==> config.mk <==
export PLATFORM = ihp-sg13g2
export DESIGN_NAME = apb_master_bridge
export DESIGN_NICKNAME = d
export VERILOG_FILES = /design/src/rtl/apb_master_bridge.sv
export SDC_FILE = /design/constraint.sdc
export NUM_CORES = 1
export LEC_CHECK = 0
export BUFFER_PORTS_ARGS = -buffer_cell sg13g2_buf_2
export CAP_MARGIN = 20
export CORE_MARGIN = 20
export CORE_UTILIZATION = 35
export CTS_CLUSTER_SIZE = 6
export DETAILED_ROUTE_END_ITERATION = 12
export PLACE_DENSITY_LB_ADDON = 0.15
export SLEW_MARGIN = 20
export SYNTH_ARGS = -nofsm -noshare
export SYNTH_HDL_FRONTEND = slang
export SYNTH_SLANG_ARGS = --single-unit
==> constraint.sdc <==
create_clock -name clk -period 0.9 [get_ports clk]
set_input_delay 0.27 -clock clk [delete_from_list [all_inputs] [get_ports clk]]
set_output_delay 0.27 -clock clk [all_outputs]
set_load 0.005 [all_outputs]
==> src/rtl/apb_master_bridge.sv <==
// APB requester: one command at a time through IDLE -> SETUP -> ACCESS.
// Optional ACCESS wait-timeout abort enabled by defining APB_MASTER_TIMEOUT_EN.
module apb_master_bridge #(
  parameter int ADDR_W         = 5,
  parameter int DATA_W         = 32,
  parameter int TIMEOUT_CYCLES = 16
) (
  input  logic              clk,
  input  logic              resetn,
  input  logic              cmd_valid,
  output logic              cmd_ready,
  input  logic              cmd_write,
  input  logic [ADDR_W-1:0] cmd_addr,
  input  logic [DATA_W-1:0] cmd_wdata,
  output logic              rsp_valid,
  output logic [DATA_W-1:0] rsp_rdata,
  output logic              rsp_err,
  output logic              psel,
  output logic              penable,
  output logic              pwrite,
  output logic [ADDR_W-1:0] addr,
  output logic [DATA_W-1:0] pwdata,
  input  logic              pready,
  input  logic              pslverr,
  input  logic [DATA_W-1:0] prdata
);

  typedef enum logic [1:0] {
    S_IDLE,
    S_SETUP,
    S_ACCESS
  } state_t;

  state_t              r_state;
  logic                r_psel;
  logic                r_penable;
  logic                r_pwrite;
  logic [ADDR_W-1:0]   r_addr;
  logic [DATA_W-1:0]   r_pwdata;
  logic                r_rsp_valid;
  logic [DATA_W-1:0]   r_rsp_rdata;
  logic                r_rsp_err;
  logic                w_tmo;

`ifdef APB_MASTER_TIMEOUT_EN
  localparam int CW = $clog2(TIMEOUT_CYCLES + 1);
  logic [CW-1:0] r_wait;

  // pready in the final wait cycle still completes normally
  assign w_tmo = !pready && (r_wait == CW'(TIMEOUT_CYCLES - 1));

  always_ff @(posedge clk) begin
    if (!resetn) begin
      r_wait <= '0;
    end else if (r_state == S_SETUP) begin
      r_wait <= '0;
    end else if (r_state == S_ACCESS && !pready) begin
      r_wait <= r_wait + CW'(1);
    end
  end
`else
  // no wait counter: ACCESS waits for pready indefinitely
  assign w_tmo = (TIMEOUT_CYCLES < 1);
`endif

  always_ff @(posedge clk) begin
    if (!resetn) begin
      r_state     <= S_IDLE;
      r_psel      <= 1'b0;
      r_penable   <= 1'b0;
      r_pwrite    <= 1'b0;
      r_addr      <= '0;
      r_pwdata    <= '0;
      r_rsp_valid <= 1'b0;
      r_rsp_rdata <= '0;
      r_rsp_err   <= 1'b0;
    end else begin
      r_rsp_valid <= 1'b0;
      unique case (r_state)
        S_IDLE: begin
          if (cmd_valid) begin
            r_pwrite  <= cmd_write;
            r_addr    <= cmd_addr;
            if (cmd_write) r_pwdata <= cmd_wdata;
            r_psel    <= 1'b1;
            r_penable <= 1'b0;
            r_state   <= S_SETUP;
          end
        end
        S_SETUP: begin
          r_penable <= 1'b1;
          r_state   <= S_ACCESS;
        end
        S_ACCESS: begin
          if (pready || w_tmo) begin
            r_psel      <= 1'b0;
            r_penable   <= 1'b0;
            r_rsp_valid <= 1'b1;
            r_rsp_err   <= pready ? pslverr : 1'b1;
            r_rsp_rdata <= (pready && !r_pwrite) ? prdata : '0;
            r_state     <= S_IDLE;
          end
        end
        default: r_state <= S_IDLE;
      endcase
    end
  end

  assign cmd_ready = (r_state == S_IDLE);
  assign psel      = r_psel;
  assign penable   = r_penable;
  assign pwrite    = r_pwrite;
  assign addr      = r_addr;
  assign pwdata    = r_pwdata;
  assign rsp_valid = r_rsp_valid;
  assign rsp_rdata = r_rsp_rdata;
  assign rsp_err   = r_rsp_err;

endmodule

* Yosys cells after proc, flatten, opt, wreduce, memory -nomap -nowiden *
Index checks and enable logic that the tools add are counted.

word-level totals
  register bits after elaboration = 76
  input port bits = 75
  output and inout bits = 75
  word-level logic and storage cells = 35

operators by class
  equal/unequal tests = 4
  mux-type cells = 10
  reductions and logical operators = 12

operators by type and width
  operator                                                          number
  32-bit two-way mux                                                1
  3-bit AND reduction                                               3
  2-bit AND reduction                                               4
  2-bit one-hot mux with 3 select lines                             1
  1-bit two-way mux                                                 4
  2-bit two-way mux                                                 2
  2-bit != test (second input constant)                             2
  1-bit one-hot mux with 3 select lines                             1
  3-bit nonzero test                                                1
  2-bit by 1-bit == test with 1-bit output (second input constant)  1
  2-bit == test (second input constant)                             1
  2-bit zero test                                                   1
  1-bit one-hot mux with 2 select lines                             1
  2-bit nonzero test                                                1
  1-bit logical AND                                                 1
  1-bit zero test                                                   1

* Longest topological paths before layout *
Gate-level depths: netlist of run 1.

  depth in word-level cells = 3
  gate-level depth with buffers = 5
  gate-level depth less buffers = 3

* Worst setup path before layout of run 1 *
OpenSTA, ideal clock, no wires.

  path type = input-to-reg
  start = input port cmd_valid
  end = register r_pwdata[0] (netlist: pwdata[0])
  arrival time = 0.778 ns
  data required time = 0.778 ns
  setup slack = 0.000 ns
  stages = 5
  path buffers = 3
  path through = buf_8 -> and3_1 -> buf_8 -> buf_8 -> mux2_1

between the ends
  word-level cells in the longest chain between the ends = 1

RTL lines
  what                           RTL line  source
  from (decl)                    10        input logic cmd_valid,
  3-bit AND reduction (no line)  --
  to (signal assigned)           84        if (cmd_write) r_pwdata <= cmd_wdata;
  to (decl)                      39        logic [DATA_W-1:0] r_pwdata;

Every way passes these cells.
A chain may end at the register's enable or synchronous reset.

* Final worst setup path of run 1 *
  start = register r_state[0]
  end = register r_rsp_rdata[8] (netlist: rsp_rdata[8])

between the ends
  word-level cells in the longest chain between the ends = 2

RTL lines
  what                           RTL line  source
  from (decl)                    34        state_t r_state;
  from (signal assigned)         68        r_state <= S_IDLE;
  from (signal assigned)         87        r_state <= S_SETUP;
  from (signal assigned)         92        r_state <= S_ACCESS;
  2-bit == test                  79        unique case (r_state)
  2-bit AND reduction (no line)  --
  to (signal assigned)           100       r_rsp_rdata <= (pready && !r_pwrite) ? prdata : '0;
  to (decl)                      41        logic [DATA_W-1:0] r_rsp_rdata;

Every way passes these cells.

==> results of run 1 <==
==> through the flow <==
| step | setup slack [ps] | area [sq um] | total power [mW] | instances |
|---|---|---|---|---|
| 4_1_cts | -128 | 9610 | 7.89 | 633 |
| 2_1_floorplan | 0.266 | 7140 | 5.18 | 417 |
| 3_3_place_gp | -71.2 | 8980 | 5.53 | 604 |
| 6_report | -137 | 10500 | 7.92 | 680 |
| 5_1_grt | -219 | 10500 | 8.22 | 680 |
| 3_5_place_dp | -87.4 | 8980 | 5.54 | 604 |
==> flip-flops by register name (all words and copies together) (netlist names) <==
register,cells
pwdata,32
rsp_rdata,32
addr,5
r_state,2
penable,1
psel,1
pwrite,1
rsp_err,1
rsp_valid,1
==> layout make-up <==
cell class,count,area [sq um],share of cell area
multi-input cells,229,2480,0.237
clock buffers,17,392,0.0374
tie cells,76,552,0.0527
repair buffers,276,3220,0.308
flip-flops and latches,76,3790,0.363
clock inverters,4,21.8,0.00208
inverters,2,10.9,0.00104
==> worst max-delay path, cell delays in order (launching register included) <==
cell and delay, ps:
dfrbpq_2 190, buf_1 70, buf_2 80, nand3b_1 170, buf_8 140, buf_16 100
buf_16 80, o21ai_1 90
==> how the worst max path moves through the flow <==
stage | startpoint | to | slack (ps) | cells past startpoint
after floorplan | cmd_valid | pwdata[0] | 0.3 | 5
after global placement | cmd_valid | pwdata[6] | -70 | 5
after detailed placement | pready | rsp_rdata[24] | -90 | 7
after CTS | r_state[0] | cmd_ready | -130 | 3
after global routing | r_state[0] | rsp_rdata[3] | -220 | 7
final | r_state[0] | rsp_rdata[8] | -140 | 7
==> timing repair <==
action	4_1_cts	5_1_grt
setup endpoints to repair	30	144
pin swaps	5	59
setup buffers	8	47
cloned	0	0
endpoints found under the hold margin	0	0
resized for setup	24	64
==> power by group through the flow <==
| stage | Sequential, mW | Combinational [mW] | Clock, mW |
|---|---|---|---|
| finish | 4.79 | 0.874 | 2.26 |
| floorplan | 4.81 | 0.366 | 0 |
| global placement | 4.82 | 0.710 | 0 |
| detailed placement | 4.82 | 0.715 | 0 |
| CTS | 4.78 | 0.777 | 2.33 |
| global route | 4.79 | 0.954 | 2.47 |
==> kinds of logic after synthesis <==
family,share of synthesized area
multiplexers,0.0880
AO/OA/AOI/OAI,0.0613
buffers and inverters,0.0591
flip-flops,0.565
other,0.00110
AND/OR/NAND/NOR,0.226
==> layer usage <==
metal,routed length (um),part of all wire,GRT usage,up-vias
Metal2,8550,0.54,0.154,1405
Metal4,54,0.0034,0,0
Metal5,0,0,0,-
Metal3,7170,0.45,0.113,16
Metal1,-,-,-,1824
==> layout by cell type, fill, tap and decap left out, types with 2 or more instances in the layout <==
cell type,n
a21oi_1,3
and2_1,65
and3_1,2
buf_1,80
buf_16,15
buf_2,158
buf_4,3
buf_8,37
dfrbpq_1,37
dfrbpq_2,39
inv_1,6
mux2_1,32
nand2_1,10
nand3_1,33
nand3b_1,30
nand4_1,5
nor2_1,4
nor2b_1,2
o21ai_1,39
tiehi,76
==> summary.txt, run 1 <==
most common cell in the synthesized netlist: dfrbpq_1
P per Cell Area: 757 mW/mm^2
nets: 753
peak supply drop: 13000 uV
Clock transition at path regs: 30 ps
Unique masters post-synth: 21
Via density: 4.77
Root Driver: buf_4
top cells by count, synth: dfrbpq_1, and2_1, o21ai_1
ranking of synthesized cells by area: dfrbpq_1, and2_1, mux2_1
reg2reg end: rsp_rdata[8]
HPWL Detailed: 12000 um
global placement routability congestion: 0.549
mapped cell area: 0.00660 sq mm
final WL: 15800 um
Vias: 3245
#FFs+latches synth: 76
first-pass iteration count of the detailed router: 4
Tightest Pin Transition: 190 ps
R2R setup slack: -140 ps
Initial Utilization: 0.364
Clock power frac: 0.285
min-delay src: cmd_addr[3]
IO buf count: 149
DRT iter0 DRCs: 109
sequential fraction of the synthesis area: 0.565
largest net degree at the start of global routing: 17
failing checks: fanout limit, setup timing
synthesized instance count: 342
CP Capture Type: register
syn_area_per_cell: 19.3 sq um
share of cells above drive strength 1: 0.374
final hold violation count: 0
final setup fails: 72
WHS Path Cells: 3
Num Clock Sinks: 76
FILL cells: 998
RR Startpoint: r_state[0]
top-area cell type share of the netlist area: 0.565
Worst-Skew Late Latency: 330 ps
sw frac: 0.163
Die Width: 177 um
Worst setup SP type: register
R2R depth: 7
Avg WL per Cell: 23.2 um
worst-path maximum fanout: 8
die height: 177 um
final hold slack: 103 ps
Area Growth Syn to Fin: 58.7%
WP data required: 1100 ps
CTS Buffer Depth: 2
Worst Hold End: addr[3]
CTS Hold Bufs: 0
Slew Viols, Final: 0
Internal: 6.63 mW
TritonCTS clock tree: built
first-pass GRT wire length: 23000 um
area of the die: 0.0314 sq mm
max cap viols: 0
critical path class: register to register
Top Ports: 150
Comb pwr share: 0.110
Synth Warn #: 1
post-layout util: 0.578
P_leak: 555 nW
Hold Path Class: input port to register
Post-DRT Antenna Nets: 0
GRT Total Usage: 0.0657
Clock Skews: 8.18 ps
achievable frequency: 0.964 GHz
max-fanout violation count: 1
total CTS buffers: 17
initial antenna violation count: 0
Core Rows: 35
Tap Cells: 0
Worst Path Arrival: 1240 ps
crit share post-route: 1.15
Flop pwr share: 0.604
core area: 0.0181 sq mm
vias in the first global route: 3453
CTS H-tree depth: 4
post-layout min period: 1040 ps
post-route DRC violation count: 0
max_slew headroom: 0.924
Final WS setup: -137 ps
Post-synth top flop: dfrbpq_1
area leader, netlist: dfrbpq_1
status: finished, violations left
TNS Setup: -5520 ps
NetSw: 1.29 mW
diodes inserted: 0
RSZ-0062 raised after global routing: yes
grt ovf: 0
Power figures use the tool's default switching activity.
==> inputs of run 2 (changes only) <==
CORE_UTILIZATION = 45   (was 35)
==> summary.txt, run 2 (synthesized netlist as in run 1, its figures left out) <==
CP Launch Point: r_state[0]
Area Growth Syn to Fin: 60.8%
max_slew headroom: 0.924
most common library cell in the layout ignoring fill and taps: buf_2
Num Clock Sinks: 76
crit-path max cell delay: 190 ps
P_leak: 315 nW
final hold violation count: 0
CP bufs+invs: 6
Worst-Skew Late Latency: 330 ps
Root Driver: buf_4
P per Cell Area: 748 mW/mm^2
IO buf count: 149
Worst setup SP type: register
Top Ports: 150
total CTS buffers: 17
most frequent CP cell: buf_16
final hold slack: 102 ps
critical path class: register to register
FILL cells: 617
slowest stage cell on the critical path: dfrbpq_2
peak supply drop: 9150 uV
most frequent cells in the layout: buf_2, buf_1, tiehi
HPWL Detailed: 12200 um
core area: 0.0141 sq mm
Post-DRT Antenna Nets: 0
post-layout util: 0.751
Worst Path Arrival: 1220 ps
worst-path maximum fanout: 7
max-fanout violation count: 1
post-route DRC violation count: 0
RR Startpoint: r_state[0]
max cap viols: 0
area of the die: 0.0259 sq mm
final setup fails: 72
Via density: 4.83
vias in the first global route: 3356
largest net degree at the start of global routing: 17
post-layout min period: 1020 ps
Core Rows: 31
Tap Cells: 0
Initial Utilization: 0.467
RSZ-0062 raised after global routing: yes
Final WS setup: -122 ps
crit-path cells: buf_1 -> buf_2 -> nand3b_1 -> buf_8 -> buf_16 -> buf_16 -> buf_16 -> o21ai_1
status: finished, violations left
DRT iter0 DRCs: 125
CTS Buffer Depth: 2
R2R depth: 8
achievable frequency: 0.979 GHz
R2R setup slack: -120 ps
WP depth: 8
Slew Viols, Final: 0
WHS Path Cells: 3
Clock Skews: 3.05 ps
CTS Hold Bufs: 0
die height: 161 um
CTS H-tree depth: 4
final WL: 16100 um
first-pass GRT wire length: 22600 um
Vias: 3303
Avg WL per Cell: 23.5 um
grt ovf: 0
CP Capture Type: register
WP data required: 1100 ps
GRT Total Usage: 0.0789
min-delay src: cmd_addr[1]
Clock transition at path regs: 30 ps
Hold Path Class: input port to register
failing checks: fanout limit, setup timing
global placement routability congestion: 0.561
Tightest Pin Transition: 192 ps
share of cells above drive strength 1: 0.377
nets: 757
Die Width: 161 um
CP top delay family: buffers and inverters
Final Power: 7.93 mW
first-pass iteration count of the detailed router: 4
TritonCTS clock tree: built
crit share post-route: 1.14
initial antenna violation count: 0
diodes inserted: 0
[run 2: layer usage]
| metal | wire length, um | vias to the layer above | share of wire | global-route usage |
|---|---|---|---|---|
| Metal1 | - | 1837 | - | - |
| Metal2 | 9190 | 1431 | 0.57 | 0.207 |
| Metal3 | 6690 | 33 | 0.42 | 0.119 |
| Metal4 | 196 | 2 | 0.012 | 0 |
| Metal5 | 2 | - | 0.00012 | 0 |
[run 2: final timing paths]
path | end
hold reg to reg | rsp_rdata[18]
setup / recovery | rsp_rdata[1]
setup reg to reg | rsp_rdata[1]
hold / removal | addr[1]
[run 2: timing repair]
item,4_1_cts,5_1_grt
pin swaps,3,56
setup endpoints to repair,20,145
resized for setup,26,77
setup buffers,10,59
[run 2: power breakdown]
part / switching [mW] / internal (mW) / total, mW
sequential: 0.0385 / 4.75 / 4.79
clock: 0.884 / 1.35 / 2.24
combinational: 0.353 / 0.555 / 0.908
total: 1.27 / 6.66 / 7.93
[run 2: stage by stage]
step                      std cells  cell area, sq um  setup WS [ps]  TNS, ps
after CTS                       626              9450           -131    -1430
after global placement          596              8850          -61.2    -2230
after global routing            684             10600           -182    -8370
final                           684             10600           -122    -3620
after detailed placement        596              8850          -84.7    -3490
after floorplan                 417              7140          0.266        0
[run 2: final cells by class]
class,instances,area (sq um),share of cell area
tie cells,76,552,0.0520
flip-flops and latches,76,3780,0.357
clock inverters,4,21.8,0.00205
clock buffers,17,392,0.0369
repair buffers,280,3370,0.317
multi-input cells,229,2480,0.234
inverters,2,10.9,0.00103
[run 2: worst reg2reg max path, delay by kind of cell, from the launching register on]
kind                   cells  stage delay [ps]
AOI/OAI and AO/OA          1               90
buffers and inverters      6              490
DFF                        1              190
and+or+nand+nor            1              130
==> inputs of run 3 (changes only) <==
==> constraint.sdc (replaced) <==
create_clock -name clk -period 0.9 [get_ports clk]
set_input_delay 0.045 -clock clk [delete_from_list [all_inputs] [get_ports clk]]
set_output_delay 0.045 -clock clk [all_outputs]
set_load 0.005 [all_outputs]
==> summary.txt, run 3 (synthesized netlist as in run 1, its figures left out) <==
Via density: 4.89
P per Cell Area: 759 mW/mm^2
Design Area, Final: 0.0104 sq mm
Top Ports: 150
largest net degree at the start of global routing: 17
nets: 761
FILL cells: 610
RSZ-0062 raised after global routing: yes
Root Driver: buf_4
critical path class: register to register
failing checks: fanout limit, setup timing
Final WS setup: -0.320 ps
Num Clock Sinks: 76
Die Width: 161 um
dpl cells: 589
max-fanout violation count: 1
Slew Viols, Final: 0
initial antenna violation count: 0
Core Rows: 31
global placement routability congestion: 0.555
final hold violation count: 0
final setup fails: 1
most common library cell in the layout ignoring fill and taps: buf_2
Worst Path Arrival: 1120 ps
Tightest Pin Transition: 194 ps
max cap viols: 0
grt ovf: 0
CP Capture Type: register
Hold Path Class: input port to register
Post-DRT Antenna Nets: 0
crit share post-route: 1.00
first-pass GRT wire length: 25000 um
post-layout min period: 900 ps
Tap Cells: 0
Area Growth Syn to Fin: 58.3%
routed wl Metal4: 231 um
Placed Area: 0.00868 sq mm
CTS H-tree depth: 4
Worst setup SP type: register
CTS Buffer Depth: 2
post-route DRC violation count: 0
wire length on Metal2: 9660 um
Worst-Skew Late Latency: 330 ps
Avg WL per Cell: 24.3 um
Initial Utilization: 0.467
Clock Skews: 2.73 ps
Metal3 wire length: 6820 um
most frequent cells in the layout: buf_2, tiehi, dfrbpq_1
DRT iter0 DRCs: 183
IO buf count: 149
HPWL Detailed: 11700 um
achievable frequency: 1.11 GHz
Final Power: 7.92 mW
max_slew headroom: 0.923
final WL: 16700 um
peak supply drop: 9890 uV
vias in the first global route: 3584
P_leak: 322 nW
core area: 0.0141 sq mm
WP data required: 1120 ps
GRT Total Usage: 0.0866
Clock transition at path regs: 30 ps
total CTS buffers: 17
die height: 161 um
final non-filler cell total: 688
worst slack at placement: 0.552 ps
post-layout util: 0.740
status: finished, violations left
diodes inserted: 0
TritonCTS clock tree: built
worst-path maximum fanout: 7
share of cells above drive strength 1: 0.288
area of the die: 0.0259 sq mm
first-pass iteration count of the detailed router: 4
Vias: 3363
## run 3: critical path, cell delays in order, from the launching register on
cell and delay (ps):
dfrbpq_2 200, nor2_2 90, and3_1 150, buf_8 110, buf_8 90, mux2_1 150
## run 3: cell type report
class	instances	area, sq um	share of cell area
tie cells	76	552	0.0528
clock inverters	4	21.8	0.00208
clock buffers	17	392	0.0375
multi-input cells	229	2480	0.237
flip-flops and latches	76	3730	0.357
repair buffers	284	3260	0.312
inverters	2	10.9	0.00104
## run 3: stage by stage
stage,hold slack (ps),setup TNS (ps)
6_report,36.7,-0.320
5_1_grt,35.4,-933
4_1_cts,37.1,-22.3
3_5_place_dp,217,0
3_3_place_gp,211,0
2_1_floorplan,145,0
## run 3: final timing paths
| kind | from | to | slack (ps) | depth (start not counted) |
|---|---|---|---|---|
| hold reg to reg | rsp_rdata[17] | rsp_rdata[17] | 290 | 2 |
| setup / recovery | r_state[1] | pwdata[29] | -0.3 | 5 |
| setup reg to reg | r_state[1] | pwdata[29] | -0.3 | 5 |
| hold / removal | resetn | r_state[0] | 40 | 3 |
## run 3: layer usage
| layer | share of wire | vias up | global-route usage |
|---|---|---|---|
| Metal5 | 0 | - | 0 |
| Metal4 | 0.014 | 0 | 0.00158 |
| Metal3 | 0.41 | 48 | 0.126 |
| Metal2 | 0.58 | 1465 | 0.232 |
| Metal1 | - | 1850 | - |
## run 3: timing repair
action	in CTS	in global routing
endpoints found under the hold margin	74	0
gates resized for setup	7	14
pin swaps	2	8
endpoints found under the setup margin	1	58
setup buffers	1	5
hold buffers	72	0
## run 3: report_power, final
| group | internal [mW] | switching [mW] | total, mW |
|---|---|---|---|
| combinational | 0.570 | 0.341 | 0.911 |
| sequential | 4.73 | 0.0462 | 4.78 |
| clock | 1.35 | 0.880 | 2.23 |
